File: src/rtl/rgb_led_sched_pkg.sv
// Shared encodings for the status-LED scheduler: FSM states and colour constants.
package rgb_led_sched_pkg;

  // Scheduler states; the encodings are fixed so they can be matched in debug captures.
  typedef enum logic [1:0] {
    StIdle   = 2'd0,
    StAccept = 2'd1,
    StShow   = 2'd2,
    StGap    = 2'd3
  } state_e;

  // Colours are packed {b,g,r}.
  localparam logic [2:0] ColOff   = 3'b000;
  localparam logic [2:0] ColRed   = 3'b001;
  localparam logic [2:0] ColGreen = 3'b010;
  localparam logic [2:0] ColBlue  = 3'b100;
  localparam logic [2:0] ColWhite = 3'b111;

  // Larger of two counts, used to size the shared hold/gap counter.
  function automatic int unsigned max_u(input int unsigned a, input int unsigned b);
    return (a > b) ? a : b;
  endfunction

endpackage

File: src/rtl/rgb_led_sched_rr_arbiter.sv
// Combinational round-robin picker: first set request at or above the pointer, with wrap.
module rgb_led_sched_rr_arbiter #(
  parameter int unsigned N_REQ = 4,
  localparam int unsigned PtrW = $clog2(N_REQ)
) (
  input  logic [N_REQ-1:0] i_req,
  input  logic [PtrW-1:0]  i_ptr,
  output logic [N_REQ-1:0] o_grant,
  output logic [PtrW-1:0]  o_idx,
  output logic             o_valid
);

  int unsigned w_j;

  // Scan N_REQ positions starting at the pointer; the first hit wins.
  always_comb begin
    o_grant = '0;
    o_idx   = '0;
    o_valid = 1'b0;
    w_j     = 0;
    for (int unsigned k = 0; k < N_REQ; k++) begin
      w_j = 32'(i_ptr) + k;
      // Explicit wrap so non-power-of-two N_REQ never indexes past the vector.
      if (w_j >= N_REQ) w_j = w_j - N_REQ;
      if (!o_valid && i_req[w_j]) begin
        o_valid      = 1'b1;
        o_grant[w_j] = 1'b1;
        o_idx        = PtrW'(w_j);
      end
    end
  end

endmodule

File: src/rtl/rgb_led_sched.sv
// Shares one RGB LED driver among N_REQ event sources: round-robin grant, timed
// display of the granted colour, a dark gap, then the next grant.
module rgb_led_sched
  import rgb_led_sched_pkg::*;
#(
  parameter int unsigned N_REQ      = 4,
  parameter int unsigned PWM_BITS   = 8,
  parameter int unsigned TICK_DIV   = 16000,
  parameter int unsigned HOLD_TICKS = 50,
  parameter int unsigned GAP_TICKS  = 20
) (
  input  logic                clk,
  input  logic                rst_n,
  input  logic [N_REQ-1:0]    req_valid,
  output logic [N_REQ-1:0]    req_ready,
  input  logic [3*N_REQ-1:0]  req_color,
  input  logic [PWM_BITS-1:0] duty,
  input  logic                idle_en,
  input  logic [2:0]          idle_color,
  output logic                pwm_r,
  output logic                pwm_g,
  output logic                pwm_b,
  output logic [N_REQ-1:0]    grant,
  output logic                busy
);

  localparam int unsigned PtrW  = $clog2(N_REQ);
  localparam int unsigned PresW = $clog2(TICK_DIV);
  // One counter serves both SHOW and GAP, so it is sized for the longer of the two.
  localparam int unsigned CntW  = $clog2(max_u(HOLD_TICKS, GAP_TICKS) + 1);

  state_e             r_state, w_state_d;
  logic [PresW-1:0]   r_presc;
  logic [PWM_BITS-1:0] r_pwm_cnt;
  logic [CntW-1:0]    r_cnt, w_cnt_d;
  logic [PtrW-1:0]    r_ptr, w_ptr_d;
  logic [PtrW-1:0]    r_sel, w_sel_d;
  logic [N_REQ-1:0]   r_sel_oh, w_sel_oh_d;
  logic [2:0]         r_color, w_color_d;
  logic [N_REQ-1:0]   r_grant, w_grant_d;
  logic [2:0]         r_pwm;
  logic [2:0]         w_disp;
  logic [N_REQ-1:0]   w_ready;
  logic               w_tick;
  logic               w_on;
  logic [N_REQ-1:0]   w_arb_oh;
  logic [PtrW-1:0]    w_arb_idx;
  logic               w_arb_valid;

  rgb_led_sched_rr_arbiter #(
    .N_REQ(N_REQ)
  ) u_arb (
    .i_req  (req_valid),
    .i_ptr  (r_ptr),
    .o_grant(w_arb_oh),
    .o_idx  (w_arb_idx),
    .o_valid(w_arb_valid)
  );

  assign w_tick = (r_presc == PresW'(TICK_DIV - 1));
  assign w_on   = (r_pwm_cnt < duty);

  // Free-running tick prescaler; deliberately not realigned on state changes.
  always_ff @(posedge clk or negedge rst_n) begin
    if (!rst_n)      r_presc <= '0;
    else if (w_tick) r_presc <= '0;
    else             r_presc <= r_presc + PresW'(1);
  end

  // Free-running PWM counter, wraps modulo 2^PWM_BITS.
  always_ff @(posedge clk or negedge rst_n) begin
    if (!rst_n) r_pwm_cnt <= '0;
    else        r_pwm_cnt <= r_pwm_cnt + PWM_BITS'(1);
  end

  // FSM and datapath state registers.
  always_ff @(posedge clk or negedge rst_n) begin
    if (!rst_n) begin
      r_state  <= StIdle;
      r_cnt    <= '0;
      r_ptr    <= '0;
      r_sel    <= '0;
      r_sel_oh <= '0;
      r_color  <= ColOff;
      r_grant  <= '0;
    end else begin
      r_state  <= w_state_d;
      r_cnt    <= w_cnt_d;
      r_ptr    <= w_ptr_d;
      r_sel    <= w_sel_d;
      r_sel_oh <= w_sel_oh_d;
      r_color  <= w_color_d;
      r_grant  <= w_grant_d;
    end
  end

  // Next-state, handshake and displayed-colour selection.
  always_comb begin
    w_state_d  = r_state;
    w_cnt_d    = r_cnt;
    w_ptr_d    = r_ptr;
    w_sel_d    = r_sel;
    w_sel_oh_d = r_sel_oh;
    w_color_d  = r_color;
    w_grant_d  = r_grant;
    w_ready    = '0;
    w_disp     = ColOff;
    unique case (r_state)
      StIdle: begin
        w_disp = idle_en ? idle_color : ColOff;
        if (w_arb_valid) begin
          w_state_d  = StAccept;
          w_sel_d    = w_arb_idx;
          w_sel_oh_d = w_arb_oh;
        end
      end
      StAccept: begin
        // Selection was made from valid sampled last cycle; a drop now is ignored.
        w_ready   = r_sel_oh;
        w_color_d = req_color[3*int'(r_sel) +: 3];
        w_grant_d = r_sel_oh;
        w_ptr_d   = (r_sel == PtrW'(N_REQ - 1)) ? '0 : r_sel + PtrW'(1);
        w_cnt_d   = '0;
        w_state_d = StShow;
      end
      StShow: begin
        w_disp = r_color;
        if (w_tick) begin
          if (r_cnt == CntW'(HOLD_TICKS - 1)) begin
            w_cnt_d   = '0;
            w_state_d = StGap;
          end else begin
            w_cnt_d = r_cnt + CntW'(1);
          end
        end
      end
      StGap: begin
        if (w_tick) begin
          if (r_cnt == CntW'(GAP_TICKS - 1)) begin
            w_cnt_d   = '0;
            w_grant_d = '0;
            // Pending requests go straight to ACCEPT without an IDLE cycle.
            if (w_arb_valid) begin
              w_state_d  = StAccept;
              w_sel_d    = w_arb_idx;
              w_sel_oh_d = w_arb_oh;
            end else begin
              w_state_d = StIdle;
            end
          end else begin
            w_cnt_d = r_cnt + CntW'(1);
          end
        end
      end
      default: ;
    endcase
  end

  // Registered PWM outputs so the driver never sees combinational glitches.
  always_ff @(posedge clk or negedge rst_n) begin
    if (!rst_n) r_pwm <= '0;
    else        r_pwm <= w_disp & {3{w_on}};
  end

  assign pwm_r     = r_pwm[0];
  assign pwm_g     = r_pwm[1];
  assign pwm_b     = r_pwm[2];
  assign grant     = r_grant;
  assign req_ready = w_ready;
  assign busy      = (r_state != StIdle);

endmodule

File: config.mk
export PLATFORM = ihp-sg13g2
export DESIGN_NAME = rgb_led_sched
export DESIGN_NICKNAME = d
export VERILOG_FILES = /design/src/rtl/rgb_led_sched_pkg.sv /design/src/rtl/rgb_led_sched_rr_arbiter.sv /design/src/rtl/rgb_led_sched.sv
export SDC_FILE = /design/constraint.sdc
export NUM_CORES = 1
export LEC_CHECK = 0
export ABC_CLOCK_PERIOD_IN_PS = 1300
export BUFFER_PORTS_ARGS = -buffer_cell sg13g2_buf_2
export CAP_MARGIN = 20
export CORE_MARGIN = 22
export CORE_UTILIZATION = 52
export DETAILED_ROUTE_END_ITERATION = 10
export PLACE_DENSITY_LB_ADDON = 0.15
export SETUP_SLACK_MARGIN = 0.15
export SYNTH_ARGS = -nofsm -noshare
export SYNTH_HDL_FRONTEND = slang
export SYNTH_HIERARCHICAL = 1
export SYNTH_SLANG_ARGS = --single-unit
File: constraint.sdc
create_clock -name clk -period 1.3 [get_ports clk]
set_clock_uncertainty 0.1 [all_clocks]
set_input_delay 0.13 -clock clk [delete_from_list [all_inputs] [get_ports clk]]
set_output_delay 0.13 -clock clk [all_outputs]
set_load 0.1 [all_outputs]
==> impl_metrics.tcl, run 1 <==
set metrics [dict create \
    worstSetupPathType "flip-flop to flip-flop" \
    violations "setup timing" \
    synth.most_common_cell "dfrbpq_1" \
    synthTopCellsByArea "dfrbpq_1 (49%), xnor2_1 (4.5%), a221oi_1 (3.9%)" \
    worst_hold_path_type "input pin to asynchronous set/reset pin" \
    synth_warnings 4 \
    max_cap_viol_count 0 \
    ys_seq_area_share_pct 49.1 \
    end_kind "flip-flop" \
    worst_ir_drop_vdd_uv 6300 \
    rsz0062_at_grt "true" \
    period_minus_slack_ns 1.31 \
    synth_flop_cell "dfrbpq_1" \
    instances_no_fill 395 \
    die_w_um 140 \
    initial_core_util_pct 53.1 \
    die_y_um 140 \
    worst_ep_required_time_ns 1.28 \
    synth_nets 317 \
    vias 2309 \
    relSlewSlack_pct 90.4 \
    routedWlPerCell_um 22.4 \
    cts_tree "done" \
    ys_types 30 \
    drt_pass1_iterations 4 \
    drv_fanout 0 \
    row_count 25 \
    dieArea_mm2 0.0196 \
    ant_nets 0 \
    report.final.hold_viol_count 0 \
    fmax_mhz 766 \
    numPlacedInstances 366 \
    routabilityCongestion 0.507 \
    gr-total-overflow 0 \
    synth_common_cells "dfrbpq_1 (48), inv_1 (29), nor2_1 (23), o21ai_1 (19), a21oi_1 (16)" \
    antenna_found_initial 0 \
    grt_max_degree 9 \
    crit_arrival_ns 1.29 \
    startpoint_type "flip-flop" \
    syn_inst 287 \
    via_per_inst 5.85 \
    cts.reportedPaths.clkPinSlew_ns 0.05 \
    tightest_slew_ns 0.240 \
    core_mm2 0.00903 \
    clkLatencyLatePin_ns 0.23 \
    worstPathMaxFanout 5 \
    synth_top_cell_by_area "dfrbpq_1" \
    finalSetupViolations 1 \
    power_density_mw_per_mm2 665 \
    dp_hpwl_mm 6.72 \
    setup_tns_ns -0.00588 \
    rr_endpoint "r_sel[1]" \
    clock-root-buffer "buf_4" \
    drt_iter0_markers 160 \
    n_antenna_cell 0 \
    numClockSinks 48 \
    pin_count 42 \
    synth_top_area_share_pct 49.1 \
    avgSynthCellArea_um2 16.7 \
    wl_metal2_mm 4.91 \
    track_usage_pct 6.32 \
    nets 420 \
    rr_startpoint "r_presc[1]" \
    status "complete, but fails checks" \
    ys_ff_latch 48 \
    syn2layout_area_growth_pct 23.9 \
    maxSlewViolCount 0 \
    taps 0 \
    drcViolationCount 0 \
    power_leakage_nw 229 \
    grt_pass1_wl_mm 13.9 \
    wl_metal4_um 477 \
    grt_pass1_vias 2364 \
    drive_above_1_share_pct 20.5 \
    syn-cell-area_mm2 0.00479 \
    wl_metal3_mm 3.45 \
    period_share_pct 100 \
    reg2reg_setup_slack_ns -0.006 \
    wirelength_mm 8.84 \
    fin_util_pct 65.8 \
    cts.path.max_buffers 2 \
    io_buffers 41 \
    h-tree-depth 3 \
    cts_buffers 9 \
    rr_worst_depth 5 \
    setup_ws_ns -0.00588 \
]
-- cells by family after synthesis --
| kind of cell | Yosys count | synth area share, % |
|---|---|---|
| AND/OR/NAND/NOR | 111 | 21.3 |
| AO/OA/AOI/OAI | 59 | 13.2 |
| flip-flops | 48 | 49.1 |
| buffers and inverters | 40 | 5.72 |
| XOR/XNOR | 21 | 6.36 |
| multiplexers | 8 | 4.28 |
-- per-stage QoR --
stage | instance area (um^2) | setup slack (ns) | total power, W | hold slack [ns]
final | 5940 | -0.00588 | 0.00395 | 0.0644
after global routing | 5940 | -0.0755 | 0.00410 | 0.0415
after global placement | 5460 | 0.0482 | 0.00329 | 0.170
after CTS | 5820 | -0.00757 | 0.00395 | 0.0499
after detailed placement | 5460 | -0.00765 | 0.00331 | 0.176
after floorplan | 4960 | 0.0249 | 0.00310 | 0.127
-- layout by cell type (no fill, tap or decap), types with 4 or more instances in the layout --
cell type | synthesis | routed
a21o_1 | 5 | 5
nor2b_1 | 10 | 10
nand3_1 | 12 | 12
nor3_1 | 13 | 7
buf_4 | 0 | 10
nor2_1 | 23 | 22
nand2b_1 | 8 | 8
xor2_1 | 6 | 6
nor3_2 | 0 | 6
and2_1 | 7 | 6
dfrbpq_2 | 0 | 4
and4_1 | 4 | 4
a221oi_1 | 13 | 13
a21oi_1 | 16 | 14
buf_8 | 2 | 8
o21ai_1 | 19 | 19
buf_2 | 2 | 44
xnor2_1 | 15 | 15
inv_1 | 29 | 28
mux2_1 | 5 | 5
buf_1 | 7 | 54
a22oi_1 | 6 | 6
dfrbpq_1 | 48 | 44
nand2_1 | 12 | 11
nand4_1 | 9 | 9
-- worst max-delay path, cell delays in order (launching register included) --
cell      delay [ns]
dfrbpq_1        0.18
and4_2          0.18
and4_1          0.16
and4_1          0.20
o21ai_1         0.16
a221oi_1        0.18
-- sequential cells by signal (all words and copies together), names as in the netlist --
| signal | flops |
|---|---|
| r_ptr | 2 |
| r_presc | 14 |
| r_pwm_cnt | 8 |
| r_cnt | 6 |
| r_pwm | 3 |
| r_state | 2 |
| grant | 4 |
| r_sel_oh | 4 |
| r_color | 3 |
| r_sel | 2 |
-- layout make-up --
type | count | area (um^2)
Sequential cell | 48 | 2360
Fill cell | 460 | 3090
Inverter | 29 | 163
Clock buffer | 16 | 181
Timing Repair Buffer | 103 | 992
Multi-Input combinational cell | 199 | 2240
-- layer usage --
metal | vias up | part of all wire [%] | global-route usage, %
Metal3 | 55 | 39 | 8.88
Metal1 | 1264 | - | -
Metal4 | 0 | 5.4 | 0.699
Metal5 | - | 0 | 0
Metal2 | 990 | 56 | 16.8
-- worst max path at each step --
stage / start / end / slack (ns) / depth (start not counted)
3_5_place_dp: r_presc[3] / r_sel[1] / -0.008 / 5
2_1_floorplan: r_presc[2] / r_sel_oh[1] / 0.02 / 6
5_1_grt: r_presc[10] / r_sel[1] / -0.08 / 5
6_report: r_presc[1] / r_sel[1] / -0.006 / 5
3_3_place_gp: r_presc[3] / r_sel_oh[1] / 0.05 / 5
4_1_cts: r_presc[1] / r_sel[1] / -0.008 / 5
-- where the power goes --
part | internal [W] | switching [W] | total [W]
combinational | 0.000336 | 0.000616 | 0.000952
sequential | 0.00227 | 0.0000914 | 0.00236
clock | 0.000315 | 0.000320 | 0.000635
total | 0.00292 | 0.00103 | 0.00395
-- repair_timing --
item | in CTS | in global routing
endpoints found under the hold margin | 3 | 0
hold buffers | 3 | 0
gates cloned | 0 | 0
endpoints found under the setup margin | 28 | 33
setup buffers | 7 | 3
resized for setup | 14 | 17
pin swaps | 11 | 21
Note: power is estimated with default switching activity, not from simulation.
==> run 2, diff against run 1 <==
--- a/config.mk
+++ b/config.mk
@@ -10,5 +10,5 @@
 export CAP_MARGIN = 20
 export CORE_MARGIN = 22
-export CORE_UTILIZATION = 52
+export CORE_UTILIZATION = 50
 export DETAILED_ROUTE_END_ITERATION = 10
 export PLACE_DENSITY_LB_ADDON = 0.15
==> constraint.sdc (replaced) <==
create_clock -name clk -period 1.3 [get_ports clk]
set_clock_uncertainty 0.1 [all_clocks]
set_input_delay 0.26 -clock clk [delete_from_list [all_inputs] [get_ports clk]]
set_output_delay 0.26 -clock clk [all_outputs]
set_load 0.1 [all_outputs]
==> impl_metrics.tcl, run 2 (synthesis gave the netlist of run 1 again) <==
set metrics [dict create \
    status "complete, but fails checks" \
    violations "setup timing" \
    multi_input_area_mm2 0.00222 \
    setup_tns_ns -0.0420 \
    fin_util_pct 65.0 \
    report.power.total_w 0.00397 \
    instances_no_fill 394 \
    routabilityCongestion 0.493 \
    nets 419 \
    drv_fanout 0 \
    period_share_pct 101 \
    vias 2369 \
    setup_ws_ns -0.0167 \
    largest_reg_flops 14 \
    grt_pass1_wl_mm 15.1 \
    drive_above_1_share_pct 19.5 \
    dp_slack_ns -0.0398 \
    worstSetupPathType "flip-flop to flip-flop" \
    register_area_mm2 0.00236 \
    fmax_mhz 759 \
    grt_max_degree 9 \
    drt_iter0_markers 177 \
    die_y_um 142 \
    drcViolationCount 0 \
    reg_top3 "r_presc x14, r_pwm_cnt x8, r_cnt x6" \
    end_kind "flip-flop" \
    worstPathMaxFanout 5 \
    numPlacedInstances 360 \
    numClockSinks 48 \
    tightest_slew_ns 0.241 \
    taps 0 \
    cts_tree "done" \
    relSlewSlack_pct 90.4 \
    dp_hpwl_mm 7.33 \
    startpoint_type "flip-flop" \
    ant_nets 0 \
    via_per_inst 6.01 \
    power_leakage_nw 236 \
    n_antenna_cell 0 \
    final_common_cell "buf_1" \
    slowest_stage "and4_2" \
    rsz0062_at_grt "true" \
    h-tree-depth 3 \
    dieArea_mm2 0.0201 \
    cts_buffers 9 \
    row_count 25 \
    crit_path_cell_trace "and4_2 -> and4_2 -> and4_1 -> o21ai_1 -> a221oi_1" \
    path_buf_inv 0 \
    grt_pass1_vias 2381 \
    core_mm2 0.00921 \
    gr-total-overflow 0 \
    clkLatencyLatePin_ns 0.23 \
    fill_cells 470 \
    final_cell_mix "buf_1 (60), dfrbpq_1 (45), buf_2 (41)" \
    cts.reportedPaths.clkPinSlew_ns 0.05 \
    power_density_mw_per_mm2 664 \
    io_buffers 41 \
    track_usage_pct 6.74 \
    critPathTopFamily "simple AND/OR/NAND/NOR gates" \
    wirelength_mm 9.42 \
    initial_core_util_pct 52.1 \
    die_w_um 142 \
    top_register "r_presc" \
    critPathMostFrequentCell "and4_2" \
    syn2layout_area_growth_pct 24.8 \
    worst_ir_drop_vdd_uv 5370 \
    cp-startpoint "r_presc[2]" \
    cts.path.max_buffers 2 \
    maxSlewViolCount 0 \
    min_from "idle_en" \
    rr_startpoint "r_presc[2]" \
    period_minus_slack_ns 1.32 \
    critPathMaxStageDelay_ns 0.20 \
    antenna_found_initial 0 \
    max_cap_viol_count 0 \
    worst_hold_path_type "input pin to flip-flop" \
    crit_arrival_ns 1.31 \
    pin_count 42 \
    routedWlPerCell_um 23.9 \
    finalSetupViolations 4 \
    worst_ep_required_time_ns 1.29 \
    drt_pass1_iterations 4 \
    clock-root-buffer "buf_4" \
    report.final.hold_viol_count 0 \
]
-- run 2: final timing paths --
path,to,slack (ns),depth (start not counted)
max,r_sel_oh[2],-0.02,5
max reg2reg,r_sel_oh[2],-0.02,5
min in group asynchronous,r_cnt[3],0.17,1
min,r_pwm[1],0.13,3
min reg2reg,r_pwm_cnt[3],0.19,1
max in group asynchronous,r_sel_oh[0],0.54,3
-- run 2: power breakdown --
group / switching, W / internal, W / total [W]
registers: 0.0000945 / 0.00227 / 0.00236
logic: 0.000625 / 0.000338 / 0.000963
clock network: 0.000329 / 0.000315 / 0.000644
total: 0.00105 / 0.00292 / 0.00397
-- run 2: repair_timing --
item / CTS / global route
gates resized for setup: 11 / 5
endpoints found under the setup margin: 29 / 28
cloned: 0 / 0
setup buffers: 15 / 3
hold buffers: 0 / 0
pin swaps: 9 / 7
-- run 2: metal layers --
metal / track usage, % / vias to the layer above / part of all wire (%) / routed length [um]
Metal1: - / 1266 / - / -
Metal2: 18.6 / 1054 / 58 / 5470
Metal3: 9.49 / 49 / 40 / 3730
Metal4: 0 / 0 / 2.4 / 225
Metal5: 0 / - / 0 / 0
-- run 2: area by class of cell --
class	count	share of cell area, %
Inverter	29	2.79
Sequential cell	48	39.4
Multi-Input combinational cell	199	37.2
Timing Repair Buffer	102	17.6
Clock buffer	16	3.03
-- run 2: stage by stage --
stage	area [um^2]	hold slack, ns
detailed placement	5600	0.181
global route	5980	0.114
CTS	5930	0.124
global placement	5600	0.172
floorplan	4960	0.150
finish	5980	0.133
-- run 2: worst min-delay path, delay by kind of cell --
kind | cells | cell delay (ns)
simple gates | 1 | 0.04
buf+inv | 1 | 0.06
compound gates | 1 | 0.07
==> run 3, diff against run 2 <==
ABC_CLOCK_PERIOD_IN_PS = 1400   (was 1300)
clock period = 1.4 ns   (was 1.3 ns; I/O delays follow)
==> impl_metrics.tcl, run 3 (synthesis gave the netlist of run 1 again) <==
set metrics [dict create \
    routedWlPerCell_um 22.8 \
    rr_endpoint "r_sel[1]" \
    taps 0 \
    rr_startpoint "r_presc[3]" \
    worst_hold_path_type "input pin to flip-flop" \
    period_minus_slack_ns 1.31 \
    switching_share_pct 26.3 \
    die_y_um 142 \
    drt_pass1_iterations 4 \
    antenna_found_initial 0 \
    p_clk_share_pct 16.5 \
    syn2layout_area_growth_pct 20.5 \
    power_leakage_nw 248 \
    power_density_mw_per_mm2 635 \
    drv_fanout 0 \
    period_share_pct 93.6 \
    rr_worst_depth 5 \
    wl_metal2_mm 4.88 \
    highest_layer "Metal4" \
    final_common_cell "buf_1" \
    tightest_slew_ns 0.242 \
    gr-total-overflow 0 \
    reg2reg_setup_slack_ns 0.09 \
    top_register "r_presc" \
    report.power.total_w 0.00367 \
    worstPathMaxFanout 5 \
    maxSlewViolCount 0 \
    die_w_um 142 \
    vias 2314 \
    cts_tree "done" \
    numClockSinks 48 \
    max_cap_viol_count 0 \
    io_buffers 41 \
    fill_cells 471 \
    slowest_stage "dfrbpq_1" \
    register_area_mm2 0.00236 \
    crit_arrival_ns 1.31 \
    wirelength_mm 8.69 \
    worst_ep_required_time_ns 1.40 \
    final_cell_mix "buf_1 (46), dfrbpq_1 (42), buf_2 (42)" \
    relSlewSlack_pct 90.4 \
    min_from "idle_color[0]" \
    hold-worst-slack_ns 0.149 \
    worstSetupPathType "flip-flop to flip-flop" \
    grt_pass1_vias 2347 \
    drt_iter0_markers 149 \
    drcViolationCount 0 \
    h-tree-depth 3 \
    routabilityCongestion 0.494 \
    via_per_inst 6.07 \
    clkLatencyLatePin_ns 0.23 \
    drive_above_1_share_pct 21.0 \
    cts.path.max_buffers 2 \
    seqPwrFrac_pct 59.8 \
    dieArea_mm2 0.0201 \
    fin_util_pct 62.7 \
    nets 406 \
    worst_ir_drop_vdd_uv 7780 \
    status "completed" \
    crit_path_cell_trace "and4_2 -> and4_2 -> and4_1 -> o21ai_1 -> a221oi_1" \
    dp_hpwl_mm 6.63 \
    grt_pass1_wl_mm 13.8 \
    ant_nets 0 \
    report.final.hold_viol_count 0 \
    holdPathStages 3 \
    critPathMaxStageDelay_ns 0.20 \
    largest_reg_flops 14 \
    cell_internal_pwr_w 0.00270 \
    fmax_mhz 763 \
    multi_input_area_mm2 0.00222 \
    p_sw_w 0.000966 \
    core_mm2 0.00921 \
    end_kind "flip-flop" \
    finalSetupViolations 0 \
    cts.reportedPaths.clkPinSlew_ns 0.05 \
    cts_buffers 9 \
    wl_metal4_um 261 \
    initial_core_util_pct 52.1 \
    setup_tns_ns 0 \
    rsz0062_at_grt "true" \
    row_count 25 \
    n_antenna_cell 0 \
    holdPathEnd "r_pwm[0]" \
    grt_max_degree 9 \
    combPwrFrac_pct 23.8 \
    track_usage_pct 6.11 \
    startpoint_type "flip-flop" \
    wl_metal3_mm 3.55 \
    clock-root-buffer "buf_4" \
    pin_count 42 \
    reg_top3 "r_presc x14, r_pwm_cnt x8, r_cnt x6" \
    critPathMostFrequentCell "and4_2" \
]
==> run 3: cell types whose count changed in the layout (fill, tap and decap cells not counted), sizes merged <==
| cell | before | now |
|---|---|---|
| buf | 118 | 105 |
==> run 3: power by group through the flow <==
stage          Clock (W)  Sequential, W  Combinational, W
2_1_floorplan          0        0.00246          0.000407
3_3_place_gp           0        0.00222          0.000840
3_5_place_dp           0        0.00222          0.000848
4_1_cts         0.000618        0.00220          0.000859
5_1_grt         0.000663        0.00221          0.000950
6_report        0.000604        0.00219          0.000873
==> run 3: area by class of cell <==
| cell class | instances | share of cell area, % |
|---|---|---|
| inverter | 29 | 2.86 |
| timing repair buffer | 89 | 14.6 |
| clock buffer | 16 | 3.14 |
| sequential | 48 | 40.9 |
| multi-input combinational | 199 | 38.5 |
==> run 3: metrics by stage <==
step                      cells  area, um^2  worst slack, ns
after global placement      348        5340           0.0801
after detailed placement    348        5340           0.0419
after floorplan             287        4900            0.125
after CTS                   368        5640           0.0722
after global routing        381        5780          0.00806
final                       381        5780           0.0895
==> run 3: worst max path at each step <==
stage	start	end	slack [ns]	cells after the start
floorplan	r_presc[2]	r_sel_oh[1]	0.12	6
global placement	r_cnt[3]	r_sel_oh[1]	0.08	5
detailed placement	r_presc[2]	r_presc[12]	0.04	6
CTS	r_presc[3]	r_sel[1]	0.07	5
global route	r_presc[3]	r_sel_oh[2]	0.008	5
finish	r_presc[3]	r_sel[1]	0.09	5
==> run 3: critical path, delay by kind of cell, from the launching register on <==
family | cells | cell delay [ns]
flip-flops | 1 | 0.20
AO/OA/AOI/OAI | 2 | 0.32
AND/OR/NAND/NOR | 3 | 0.56
==> run 3: per-layer routing <==
metal	up-vias	global-route usage, %
Metal1	1238	-
Metal2	1029	16.0
Metal3	47	9.08
Metal4	0	0.282
Metal5	-	0
==> run 3: repair_timing <==
action                                  CTS  global route
endpoints found under the setup margin   27            26
pin swaps                                 8            13
hold buffers                              0             0
setup buffers                             4            13
gates resized for setup                  18            11
gates cloned                              0             0
